==> src/rtl/inst_fetch.sv <==
// inst_fetch -- instruction-fetch front end.
// Owns the PC and issues one word fetch per cycle to the instruction ROM.
// Each response arrives one cycle after its request. It is paired with its
// PC and buffered in a small FIFO, then handed to decode over valid/ready.
// A branch redirect flushes the stream and restarts fetch at the target.
// Optional macro DELAY_SLOT_EN: on a redirect, the oldest undelivered
// instruction is kept as the MIPS delay slot. If that instruction has not
// been fetched yet, a one-shot DRAIN state fetches it before the target.
module inst_fetch #(
   parameter logic [31:0] RESET_PC   = 32'h0000_0000,
   parameter int          FIFO_DEPTH = 2
) (
   input  logic        clk,
   input  logic        rst,
   output logic        rom_ce,
   output logic [31:0] rom_pc,
   input  logic [31:0] rom_inst,
   output logic        id_valid,
   output logic [31:0] id_pc,
   output logic [31:0] id_inst,
   input  logic        id_ready,
   input  logic        br_valid,
   input  logic [31:0] br_target
);
   localparam int AW = (FIFO_DEPTH > 1) ? $clog2(FIFO_DEPTH) : 1;
   localparam int CW = AW + 1;
   localparam logic [CW:0] DEPTH_C = (CW+1)'(FIFO_DEPTH);

   typedef struct packed {
      logic [31:0] pc;
      logic [31:0] inst;
   } fetch_ent_t;

   fetch_ent_t    fifo_mem [FIFO_DEPTH];
   logic [AW-1:0] head_q, tail_q;
   logic [CW-1:0] count_q;
   logic [31:0]   pc_q, req_pc_q;
   logic          inflight_q;

   logic [31:0] br_pc, resume_pc;
   logic [CW:0] occ;
   logic        pop, pop_eff, push, flush, keep_head, discard;
   logic        br_take, need_ds, draining, ds_resume, credit_ok, issue;

   // Low two bits of the redirect target are dropped; fetches are word aligned.
   assign br_pc = br_target & 32'hFFFF_FFFC;

`ifdef DELAY_SLOT_EN
   typedef enum logic {RUN, DRAIN} state_t;
   state_t      state_q, state_d;
   logic [31:0] tgt_q;

   assign draining  = (state_q == DRAIN);
   // A redirect seen while the delay slot is still being fetched is dropped.
   assign br_take   = br_valid & ~draining;
   // FIFO head is the delay slot: drop everything behind it, including the
   // in-flight response.
   assign keep_head = br_take & (count_q != '0);
   assign discard   = keep_head;
   assign flush     = 1'b0;
   // Nothing fetched yet that could act as the delay slot.
   assign need_ds   = br_take & (count_q == '0) & ~inflight_q;
   // Delay-slot word arriving this cycle; fetch resumes from the stored target.
   assign ds_resume = draining & inflight_q;
   assign resume_pc = tgt_q;

   // Redirect state register.
   always_ff @(posedge clk) begin
      if (rst) state_q <= RUN;
      else     state_q <= state_d;
   end

   // Enter DRAIN when the delay slot must still be fetched; leave it once
   // that single response is captured.
   always_comb begin
      state_d = state_q;
      case (state_q)
         RUN:     if (need_ds)    state_d = DRAIN;
         DRAIN:   if (inflight_q) state_d = RUN;
         default:                 state_d = RUN;
      endcase
   end

   // Redirect target parked while the delay slot is fetched.
   always_ff @(posedge clk) begin
      if (rst)          tgt_q <= '0;
      else if (need_ds) tgt_q <= br_pc;
   end
`else
   assign draining  = 1'b0;
   assign br_take   = br_valid;
   assign keep_head = 1'b0;
   assign discard   = br_valid;
   assign flush     = br_valid;
   assign need_ds   = 1'b0;
   assign ds_resume = 1'b0;
   assign resume_pc = '0;
`endif

   assign id_valid = (count_q != '0);
   assign pop      = id_valid & id_ready;
   // A redirect beats a pop: the head is never handed over in a redirect cycle.
   assign pop_eff  = pop & ~br_take;
   assign push     = inflight_q & ~discard;

   // Occupancy once this cycle settles. Pop is never above count, so there
   // is no underflow.
   assign occ       = {1'b0, count_q} + {{CW{1'b0}}, inflight_q} - {{CW{1'b0}}, pop};
   assign credit_ok = (occ < DEPTH_C);

   // Fetch issue: credit-limited in RUN, one delay-slot fetch in DRAIN.
   always_comb begin
      issue = 1'b0;
      if (!rst) begin
         if (draining) issue = ~inflight_q;
         else          issue = ~br_valid & credit_ok;
      end
   end

   assign rom_ce = issue;
   assign rom_pc = pc_q;

   // PC, request-PC and in-flight tracking.
   always_ff @(posedge clk) begin
      if (rst) begin
         pc_q       <= RESET_PC;
         req_pc_q   <= '0;
         inflight_q <= 1'b0;
      end else begin
         inflight_q <= issue;
         if (issue) req_pc_q <= pc_q;
         if (br_take && !need_ds) pc_q <= br_pc;
         else if (ds_resume)      pc_q <= resume_pc;
         else if (issue)          pc_q <= pc_q + 32'd4;
      end
   end

   // FIFO pointers and count. After a delay-slot keep, only the head remains.
   always_ff @(posedge clk) begin
      if (rst || flush) begin
         head_q  <= '0;
         tail_q  <= '0;
         count_q <= '0;
      end else if (keep_head) begin
         tail_q  <= head_q + 1'b1;
         count_q <= CW'(1);
      end else begin
         if (push)    tail_q <= tail_q + 1'b1;
         if (pop_eff) head_q <= head_q + 1'b1;
         count_q <= count_q + {{AW{1'b0}}, push} - {{AW{1'b0}}, pop_eff};
      end
   end

   // FIFO storage: capture the returned word together with its request PC.
   always_ff @(posedge clk) begin
      if (!rst && push) fifo_mem[tail_q] <= '{pc: req_pc_q, inst: rom_inst};
   end

   assign id_pc   = id_valid ? fifo_mem[head_q].pc   : '0;
   assign id_inst = id_valid ? fifo_mem[head_q].inst : '0;

endmodule
==> config.mk <==
export PLATFORM = asap7
export DESIGN_NAME = inst_fetch
export DESIGN_NICKNAME = d
export VERILOG_FILES = /design/src/rtl/inst_fetch.sv
export SDC_FILE = /design/constraint.sdc
export NUM_CORES = 1
export LEC_CHECK = 0
export ABC_CLOCK_PERIOD_IN_PS = 300
export BUFFER_PORTS_ARGS = -buffer_cell BUFx4_ASAP7_75t_R
export CORE_MARGIN = 1.5
export CORE_UTILIZATION = 36
export CORNER = TC
export DETAILED_ROUTE_END_ITERATION = 10
export PLACE_DENSITY = 0.59
export SYNTH_ARGS = -nofsm -noshare
export SYNTH_HDL_FRONTEND = slang
export SYNTH_SLANG_ARGS = --single-unit
==> constraint.sdc <==
# times in ps, capacitances in fF
create_clock -name clk -period 300 [get_ports clk]
set_input_delay 30 -clock clk [delete_from_list [all_inputs] [get_ports clk]]
set_output_delay 30 -clock clk [all_outputs]
set_load 1 [all_outputs]
==> results of run 1 <==
==> cells by family (layout without fill, tap and decap cells) <==
kind of cell	count (synthesis)	count (layout)
flip-flops	190	190
AO/OA/AOI/OAI	297	297
buffers and inverters	206	533
other	1	4
AND/OR/NAND/NOR	312	312
XOR/XNOR	7	7
==> cells in the mapped netlist, drive strengths merged <==
cell / instances / area share
AND2: 53 / 0.036
AND3: 9 / 0.0061
AND4: 2 / 0.0016
AND5: 1 / 0.00091
AO21: 86 / 0.059
AO22: 1 / 0.0010
AO221: 4 / 0.0045
AO222: 4 / 0.0055
AO32: 12 / 0.011
AOI21: 19 / 0.017
AOI211: 3 / 0.0041
BUF: 84 / 0.052
DFFHQN: 190 / 0.43
INV: 122 / 0.042
NAND2: 149 / 0.10
NOR2: 44 / 0.030
NOR3: 2 / 0.0025
OA21: 65 / 0.052
OA211: 94 / 0.085
OA31: 1 / 0.0017
OAI21: 8 / 0.0073
OR2: 4 / 0.0027
OR3: 26 / 0.018
OR4: 20 / 0.016
OR5: 2 / 0.0019
TIELO: 1 / 0.00034
XNOR2: 6 / 0.0076
XOR2: 1 / 0.0012
==> area by class of cell <==
type	count	share of cell area
timing repair buffer	379	0.223
tie	4	0.00102
inverter	122	0.0314
multi-input combinational	616	0.358
sequential	190	0.324
tap	138	0.0235
clock buffer	21	0.0272
clock inverter	11	0.0123
==> worst min-delay path, delay by kind of cell <==
kind                   cells  cell delay (ps)
AOI/OAI and AO/OA          1               17
buffers and inverters      2               40
and+or+nand+nor            1               20
==> power by group <==
group	internal (mW)	total [mW]	switching, mW
clock network	0.353	0.665	0.312
registers	0.914	0.984	0.0698
logic	0.250	0.403	0.153
total	1.52	2.05	0.535
==> registers in the layout, indices dropped and copies added, names as in the netlist, named ones only <==
register and flops:
rom_pc 30, head_q 1, inflight_q 1, count_q 2
tail_q 1, req_pc_q 30, fifo_mem 124
==> what timing repair did <==
action,in CTS,in global routing
gates cloned,3,1
hold buffers,133,8
setup buffers,7,8
pin swaps,0,1
endpoints found under the hold margin,97,8
gates resized for setup,151,11
setup endpoints to repair,64,70
==> stage by stage <==
stage	hold slack [ps]	util
floorplan	37.3	-
global placement	54.8	0.422
detailed placement	55.0	0.422
CTS	0.00352	0.482
global route	0.107	0.487
finish	5.33	0.487
==> final timing paths <==
| path | slack (ps) | from | end | depth (start not counted) |
|---|---|---|---|---|
| max | -15 | count_q[0] | rom_ce | 7 |
| min | 5 | rom_inst[28] | fifo_mem[1][28] | 4 |
| max reg2reg | -0.7 | rom_pc[5] | rom_pc[26] | 5 |
| min reg2reg | 55 | fifo_mem[0][38] | fifo_mem[0][38] | 1 |
==> routing by layer <==
metal	up-vias	part of all wire	wire length, um
M5	0	0.035	106
M4	108	0.070	216
M3	455	0.47	1440
M7	-	0	0
M6	0	0	0
M2	5244	0.43	1300
M1	4002	-	-
==> impl_metrics.py, run 1 <==
metrics = {
    "status": {
        "status": "complete, but fails checks",
        "violations": "setup timing",
    },
    "synthesis": {
        "synth-xor-area-share": 0.00886,
        "synthSimpleGateAreaFrac": 0.218,
        "synth_fa_ha_area_frac": 0,
        "postSynthAreaPerCell_um2": 0.127,
        "synth-compound-area-share": 0.248,
        "synthesis.area_um2": 128,
        "ys_seq_elements": 190,
        "yosys_warnings": 1,
        "yosysUniqueCellTypes": 37,
        "synth_comb_area_leader": "compound AO/OA/AOI/OAI gates",
        "seq_area_frac_synth": 0.432,
        "synthCells": 1013,
    },
    "timing": {
        "relSlewSlack": 0.718,
        "report.final.slew_viol_count": 0,
        "fin_crit_sh": 1.05,
        "max_freq_mhz": 3170,
        "hold_violations": 0,
        "worst_pin_slew_ps": 90.4,
        "rsz0062_at_grt": "yes",
        "fin_crit_ps": 315,
        "fin_ws_ps": -15.3,
        "finalSetupViolations": 64,
        "clock_skew_ps": 7.18,
        "fin_tns_setup_ps": -727,
    },
    "worst_setup_path": {
        "worstSetupPathType": "flop to primary output",
        "path_buf_inv": 4,
        "worstPathCellList": "BUFx3 -> OA21x2 -> OA21x2 -> NAND2x2 -> INVx3 -> BUFx12f -> BUFx6f",
        "cp-end-kind": "primary output",
        "cp_data_arrival_time_ps": 285,
        "worst-endpoint-required_ps": 270,
        "slowest_delay_ps": 56,
        "crit_family": "buffers and inverters",
        "start_kind": "flop",
        "path_max_fanout": 2,
        "crit_slowest_cell": "DFFHQNx1",
        "critPathMostFrequentCell": "OA21x2",
    },
    "clock_tree": {
        "root_buffer": "BUFx4",
        "numCtsBuffers": 17,
        "clkTransAtPathRegs_ps": 20,
        "cts_sinks": 190,
        "cts_buffer_depth": 2,
        "clock_latency_ps": 87,
        "cts_tree": "done",
        "htreeDepth": 4,
    },
    "cells_and_area": {
        "nNetsFinal": 1398,
        "multiInputGateArea_um2": 61.2,
        "drive_above_1_share": 0.485,
        "synthToLayoutAreaGrowth_pct": 33.3,
        "antenna_cells": 0,
        "final_common_cell": "DFFHQNx1",
        "instances_no_fill": 1481,
        "seqCellArea_um2": 55.4,
        "nFillCells": 1747,
        "finish.instance_area_um2": 171,
        "mostFrequentLayoutCells": "DFFHQNx1 (189), NAND2x1 (144), BUFx2 (141)",
    },
    "placed_design": {
        "placed_cells": 1290,
        "gp_congestion": 0.560,
        "placed_area_um2": 148,
        "post-dp-hpwl_um": 2120,
        "post-place-ws_ps": 10.6,
        "port_buffers": 159,
    },
    "global_route": {
        "use_m2": 0.181,
        "grt_pass1_vias": 8896,
        "grt_pass1_wl_um": 4730,
        "top_usage_layer": "M2",
        "grt.m3_usage": 0.150,
        "grt-ovfl-total": 0,
        "grt_max_degree": 49,
        "grt_use_m4": 0.0230,
        "grt_util_all_layers": 0.0770,
    },
    "floorplanning": {
        "die_area_um2": 479,
        "initial_core_util": 0.366,
        "io_pins": 166,
        "die_width_um": 21.9,
        "die_y_um": 21.9,
        "core_area_um2": 351,
        "rows": 69,
    },
    "power": {
        "power_density_mw_per_mm2": 12000,
        "peakVddDrop_mv": 4.37,
        "total_power_mw": 2.05,
        "power_leakage_nw": 182,
    },
    "drt": {
        "routed_wl_um": 3070,
        "drt_iter0_drc": 214,
        "viasPerCell": 6.62,
        "drt-pass1-iter-count": 4,
        "routedWlPerCell_um": 2.07,
        "ant_nets": 0,
        "drc": 0,
        "vias": 9809,
    },
    "run": {
        "cap_violations": 0,
    },
    "min_path": {
        "hold_class": "input pin to flop",
    },
}
(Power assumes the default switching activity.)
==> run 2: changes to the inputs <==
==> constraint.sdc (replaced) <==
# times in ps, capacitances in fF
create_clock -name clk -period 300 [get_ports clk]
set_input_delay 60 -clock clk [delete_from_list [all_inputs] [get_ports clk]]
set_output_delay 60 -clock clk [all_outputs]
set_load 1 [all_outputs]
==> run 2 against run 1 <==
The flow still finishes with violations (setup timing); sequential power about the same; largest cell class unchanged; critical path type unchanged; clock skew up 5.1 ps; first-iteration DRC count increased by 26%; combinational power decreased by 8.9%.
==> impl_metrics.py, run 2 (same netlist as run 1, synthesis figures left out) <==
metrics = {
    "status": {
        "status": "complete, but fails checks",
        "violations": "setup timing",
    },
    "run": {
        "cap_violations": 0,
    },
    "cells_and_area": {
        "mostFrequentLayoutCells": "DFFHQNx1 (189), NAND2x1 (143), BUFx4 (133)",
        "final_common_cell": "DFFHQNx1",
        "synthToLayoutAreaGrowth_pct": 26.7,
        "largest_reg_flops": 124,
        "top_register": "fifo_mem",
        "finish.instance_area_um2": 163,
        "nFillCells": 1776,
        "nNetsFinal": 1297,
        "antenna_cells": 0,
        "drive_above_1_share": 0.444,
    },
    "floorplanning": {
        "rows": 69,
        "core_area_um2": 351,
        "io_pins": 166,
        "initial_core_util": 0.366,
        "die_width_um": 21.9,
        "die_y_um": 21.9,
        "die_area_um2": 479,
    },
    "clock_tree": {
        "cts_buffer_depth": 2,
        "htreeDepth": 4,
        "numCtsBuffers": 17,
        "clkTransAtPathRegs_ps": 18,
        "root_buffer": "BUFx4",
        "clock_latency_ps": 92,
        "cts_sinks": 190,
        "cts_tree": "done",
    },
    "timing": {
        "report.final.slew_viol_count": 0,
        "rsz0062_at_grt": "yes",
        "clock_skew_ps": 12.3,
        "relSlewSlack": 0.699,
        "fin_tns_setup_ps": -3018,
        "fin_crit_sh": 1.18,
        "finalSetupViolations": 69,
        "hold_violations": 0,
        "fin_crit_ps": 355,
        "worst_pin_slew_ps": 96.3,
        "max_freq_mhz": 2820,
        "fin_ws_ps": -55.1,
    },
    "worst_setup_path": {
        "crit_slowest_cell": "DFFHQNx3",
        "cp_num_cells": 3,
        "reg2reg_from": "count_q[0]",
        "reg2reg_slack_ps": -7,
        "reg2regPathDepth": 10,
        "start_kind": "flop",
        "cp_data_arrival_time_ps": 295,
        "worstPathCellList": "BUFx10 -> OA211x2 -> BUFx4",
        "path_max_fanout": 38,
        "cp-end-kind": "primary output",
        "slowest_delay_ps": 80,
        "r2r_end": "rom_pc[9]",
        "crit_family": "flip-flops",
        "worstSetupPathType": "flop to primary output",
        "worst-endpoint-required_ps": 240,
        "path_buf_inv": 2,
    },
    "power": {
        "power_density_mw_per_mm2": 12200,
        "power_leakage_nw": 172,
        "total_power_mw": 1.99,
        "peakVddDrop_mv": 3.98,
    },
    "drt": {
        "drt_iter0_drc": 269,
        "vias": 9592,
        "drc": 0,
        "drt-pass1-iter-count": 5,
        "routedWlPerCell_um": 2.24,
        "ant_nets": 0,
        "routed_wl_um": 3090,
        "viasPerCell": 6.95,
    },
    "global_route": {
        "grt_max_degree": 59,
        "grt-ovfl-total": 0,
        "grt_pass1_vias": 8247,
        "grt_util_all_layers": 0.0749,
        "grt_pass1_wl_um": 4580,
    },
    "placed_design": {
        "post-dp-hpwl_um": 2120,
        "port_buffers": 159,
        "placed_area_um2": 149,
        "gp_congestion": 0.550,
    },
    "min_path": {
        "holdPathStages": 2,
        "min_to": "rom_pc[17]",
        "hold_class": "input pin to flop",
        "min-delay-start": "br_target[17]",
    },
}
==> run 2: changes by cell type in the layout (fill, tap and decap cells not counted), sizes merged <==
cell | before | now
CKINVDC | 4 | 1
BUF | 400 | 301
INV | 129 | 130
==> run 2: report_power, final <==
group | internal (mW) | total, mW | switching [mW]
logic | 0.223 | 0.367 | 0.144
clock network | 0.342 | 0.633 | 0.292
registers | 0.915 | 0.985 | 0.0705
total | 1.48 | 1.99 | 0.506
==> run 2: how the worst max path moves through the flow <==
stage	from	end	slack (ps)
global route	flop	id_inst[17]	-65
CTS	flop	id_inst[17]	-50
global placement	id_ready	req_pc_q[28]	-6
finish	flop	id_inst[17]	-55
floorplan	rom_pc[3]	rom_pc[26]	-14
detailed placement	id_ready	req_pc_q[28]	-7
==> run 2: metrics by stage <==
| step | instances | hold WS, ps | setup WS [ps] | utilization |
|---|---|---|---|---|
| final | 1380 | 6.23 | -55.1 | 0.463 |
| after global routing | 1380 | 0.439 | -64.9 | 0.463 |
| after CTS | 1366 | 0.0722 | -50.3 | 0.454 |
| after detailed placement | 1293 | 55.0 | -7.11 | 0.424 |
| after global placement | 1293 | 54.7 | -5.96 | 0.424 |
| after floorplan | 1016 | 53.5 | -13.6 | - |
==> run 2: worst register-to-register path, stage by stage (launching register included) <==
cell and delay [ps]:
DFFHQNx1 63, BUFx3 29, OA21x2 27, OA21x2 29, NAND2x2 15, INVx3 18, BUFx12f 26, BUFx12f 23
AO32x1 28, AO21x1 22, AND2x2 19
==> run 2: area by class of cell <==
| class | count | area (um2) | area share |
|---|---|---|---|
| clock inverters | 9 | 1.04 | 0.00637 |
| inverters | 122 | 5.38 | 0.0331 |
| multi-input cells | 616 | 61.3 | 0.377 |
| clock buffers | 23 | 4.71 | 0.0290 |
| repair buffers | 278 | 30.5 | 0.188 |
| well taps | 138 | 4.02 | 0.0247 |
| flip-flops and latches | 190 | 55.4 | 0.341 |
| tie cells | 4 | 0.175 | 0.00108 |
==> run 2: timing repair <==
action | CTS | global route
cloned | 3 | 6
gates resized for setup | 43 | 53
endpoints found under the hold margin | 34 | 2
hold buffers | 34 | 2
pin swaps | 0 | 12
setup buffers | 4 | 6
setup endpoints to repair | 66 | 82
==> run 2: layer usage <==
metal  routed length [um]  up-vias  GRT usage  share of wire
M3                   1430      465      0.143           0.46
M1                      -     3799          -              -
M5                     93        0     0.0192          0.030
M7                      0        -          0              0
M4                    239      106     0.0255          0.077
M2                   1330     5222      0.179           0.43
M6                      0        0          0              0
==> run 3: changes to the inputs <==
- BUFFER_PORTS_ARGS: -buffer_cell BUFx4_ASAP7_75t_R -> -buffer_cell BUFx2_ASAP7_75t_R
- CORE_UTILIZATION: 36 -> 52
- PLACE_DENSITY: 0.59 -> 0.79
==> run 3 against run 2 <==
Sequential power is essentially flat; largest power group unchanged; power up 2.6%; count of clock-buffer cells in the layout is the same; combinational power fell by 4%; final area down 2.2%; die area is 27% lower; clock skew down 5.4 ps; core utilization rose by 20 points; the run still ends with setup timing unresolved; sequential share of layout area increased by 0.76 points.
==> impl_metrics.py, run 3 (same netlist as run 1, synthesis figures left out) <==
metrics = {
    "timing": {
        "fin_crit_sh": 1.15,
        "hold_violations": 0,
        "worst_pin_slew_ps": 129,
        "relSlewSlack": 0.596,
        "clock_skew_ps": 6.85,
        "fin_crit_ps": 346,
        "finalSetupViolations": 64,
        "fin_ws_ps": -46.1,
        "fin_tns_setup_ps": -2683,
        "rsz0062_at_grt": "yes",
        "report.final.slew_viol_count": 0,
        "max_freq_mhz": 2890,
    },
    "worst_setup_path": {
        "cp_num_cells": 6,
        "crit_family": "buffers and inverters",
        "crit_slowest_cell": "DFFHQNx1",
        "path_max_fanout": 7,
        "slowest_delay_ps": 56,
        "cp-end-kind": "primary output",
        "reg2reg_from": "rom_pc[12]",
        "reg2regPathDepth": 5,
        "cp_data_arrival_time_ps": 286,
        "r2r_end": "rom_pc[25]",
        "start_kind": "flop",
        "path_buf_inv": 4,
        "reg2reg_slack_ps": 4,
        "worstSetupPathType": "flop to primary output",
        "worstPathCellList": "BUFx3 -> NAND2x2 -> BUFx6f -> BUFx6f -> OA211x2 -> BUFx3",
        "worst-endpoint-required_ps": 240,
    },
    "clock_tree": {
        "numCtsBuffers": 17,
        "clock_latency_ps": 87,
        "htreeDepth": 4,
        "cts_sinks": 190,
        "cts_tree": "done",
        "clkTransAtPathRegs_ps": 20,
        "cts_buffer_depth": 2,
        "root_buffer": "BUFx4",
    },
    "min_path": {
        "hold_class": "input pin to flop",
        "min_to": "rom_pc[14]",
        "min-delay-start": "br_target[14]",
        "holdPathStages": 3,
    },
    "power": {
        "power_leakage_nw": 163,
        "peakVddDrop_mv": 5.25,
        "power_density_mw_per_mm2": 12800,
        "total_power_mw": 2.04,
    },
    "cells_and_area": {
        "nFillCells": 1178,
        "top_register": "fifo_mem",
        "synthToLayoutAreaGrowth_pct": 23.9,
        "nNetsFinal": 1310,
        "antenna_cells": 0,
        "finish.instance_area_um2": 159,
        "drive_above_1_share": 0.445,
        "largest_reg_flops": 124,
        "mostFrequentLayoutCells": "DFFHQNx1 (189), NAND2x1 (148), BUFx2 (142)",
        "final_common_cell": "DFFHQNx1",
    },
    "global_route": {
        "grt_max_degree": 73,
        "grt_use_m4": 0.0267,
        "grt_util_all_layers": 0.0944,
        "grt-ovfl-total": 0,
        "grt_pass1_vias": 8644,
        "top_usage_layer": "M2",
        "use_m2": 0.225,
        "grt.m3_usage": 0.184,
        "grt_pass1_wl_um": 4310,
    },
    "drt": {
        "drt_iter0_drc": 289,
        "m2_length_um": 1110,
        "ant_nets": 0,
        "vias": 9755,
        "viasPerCell": 7.13,
        "wl_m4_um": 296,
        "drt-pass1-iter-count": 4,
        "drc": 0,
        "dr_wl_m3_um": 1320,
        "routed_wl_um": 2840,
        "routedWlPerCell_um": 2.07,
    },
    "placed_design": {
        "port_buffers": 159,
        "post-dp-hpwl_um": 1930,
        "post-place-ws_ps": 7.32,
        "placed_area_um2": 143,
        "gp_congestion": 0.561,
    },
    "floorplanning": {
        "core_area_um2": 241,
        "rows": 57,
        "io_pins": 166,
        "die_area_um2": 350,
        "die_y_um": 18.7,
        "die_width_um": 18.7,
        "initial_core_util": 0.533,
    },
    "run": {
        "cap_violations": 0,
    },
    "status": {
        "violations": "setup timing",
        "status": "complete, but fails checks",
    },
}
[run 3: tightest hold or removal path, cell delays in order]
cell and delay, ps:
BUFx2 15, AO32x1 18, AO21x1 17
[run 3: worst max path at each step]
stage / from / end
floorplan: rom_pc[3] / rom_pc[26]
global placement: id_ready / rom_pc[3]
detailed placement: id_ready / rom_pc[3]
CTS: flop / id_pc[5]
global route: count_q[0] / id_inst[0]
finish: count_q[0] / id_pc[9]
[run 3: timing repair]
action	in CTS	in global routing
gates resized for setup	72	37
setup buffers	11	6
hold buffers	42	2
endpoints found under the hold margin	43	2
cloned	5	6
pin swaps	1	6
endpoints found under the setup margin	64	71
[run 3: report_power, final]
part	switching [mW]	internal, mW	leakage [nW]	total [mW]
Clock	0.299	0.401	9.38	0.700
Sequential	0.0710	0.915	43.1	0.986
Combinational	0.144	0.207	111	0.351
Total	0.514	1.52	163	2.04
[run 3: cell type report]
type,instances,area [um2],area share
Timing Repair Buffer,291,26.6,0.167
Tap cell,114,3.32,0.0209
Inverter,122,5.37,0.0337
Tie cell,4,0.175,0.00110
Multi-Input combinational cell,616,61.0,0.384
Clock buffer,23,5.39,0.0339
Sequential cell,190,55.4,0.348
Clock inverter,9,1.75,0.0110
[run 3: stage by stage]
| stage | hold WS, ps | cells | util |
|---|---|---|---|
| 6_report | 8.51 | 1369 | 0.660 |
| 4_1_cts | 1.07 | 1356 | 0.650 |
| 3_5_place_dp | 55.2 | 1266 | 0.594 |
| 5_1_grt | 4.47 | 1369 | 0.660 |
| 2_1_floorplan | 53.5 | 1016 | - |
| 3_3_place_gp | 54.6 | 1266 | 0.594 |
[run 3: per-layer routing]
layer,vias to the layer above,share of wire
M1,3826,-
M2,5184,0.39
M3,627,0.47
M4,118,0.10
M5,0,0.037
M6,0,0
M7,-,0
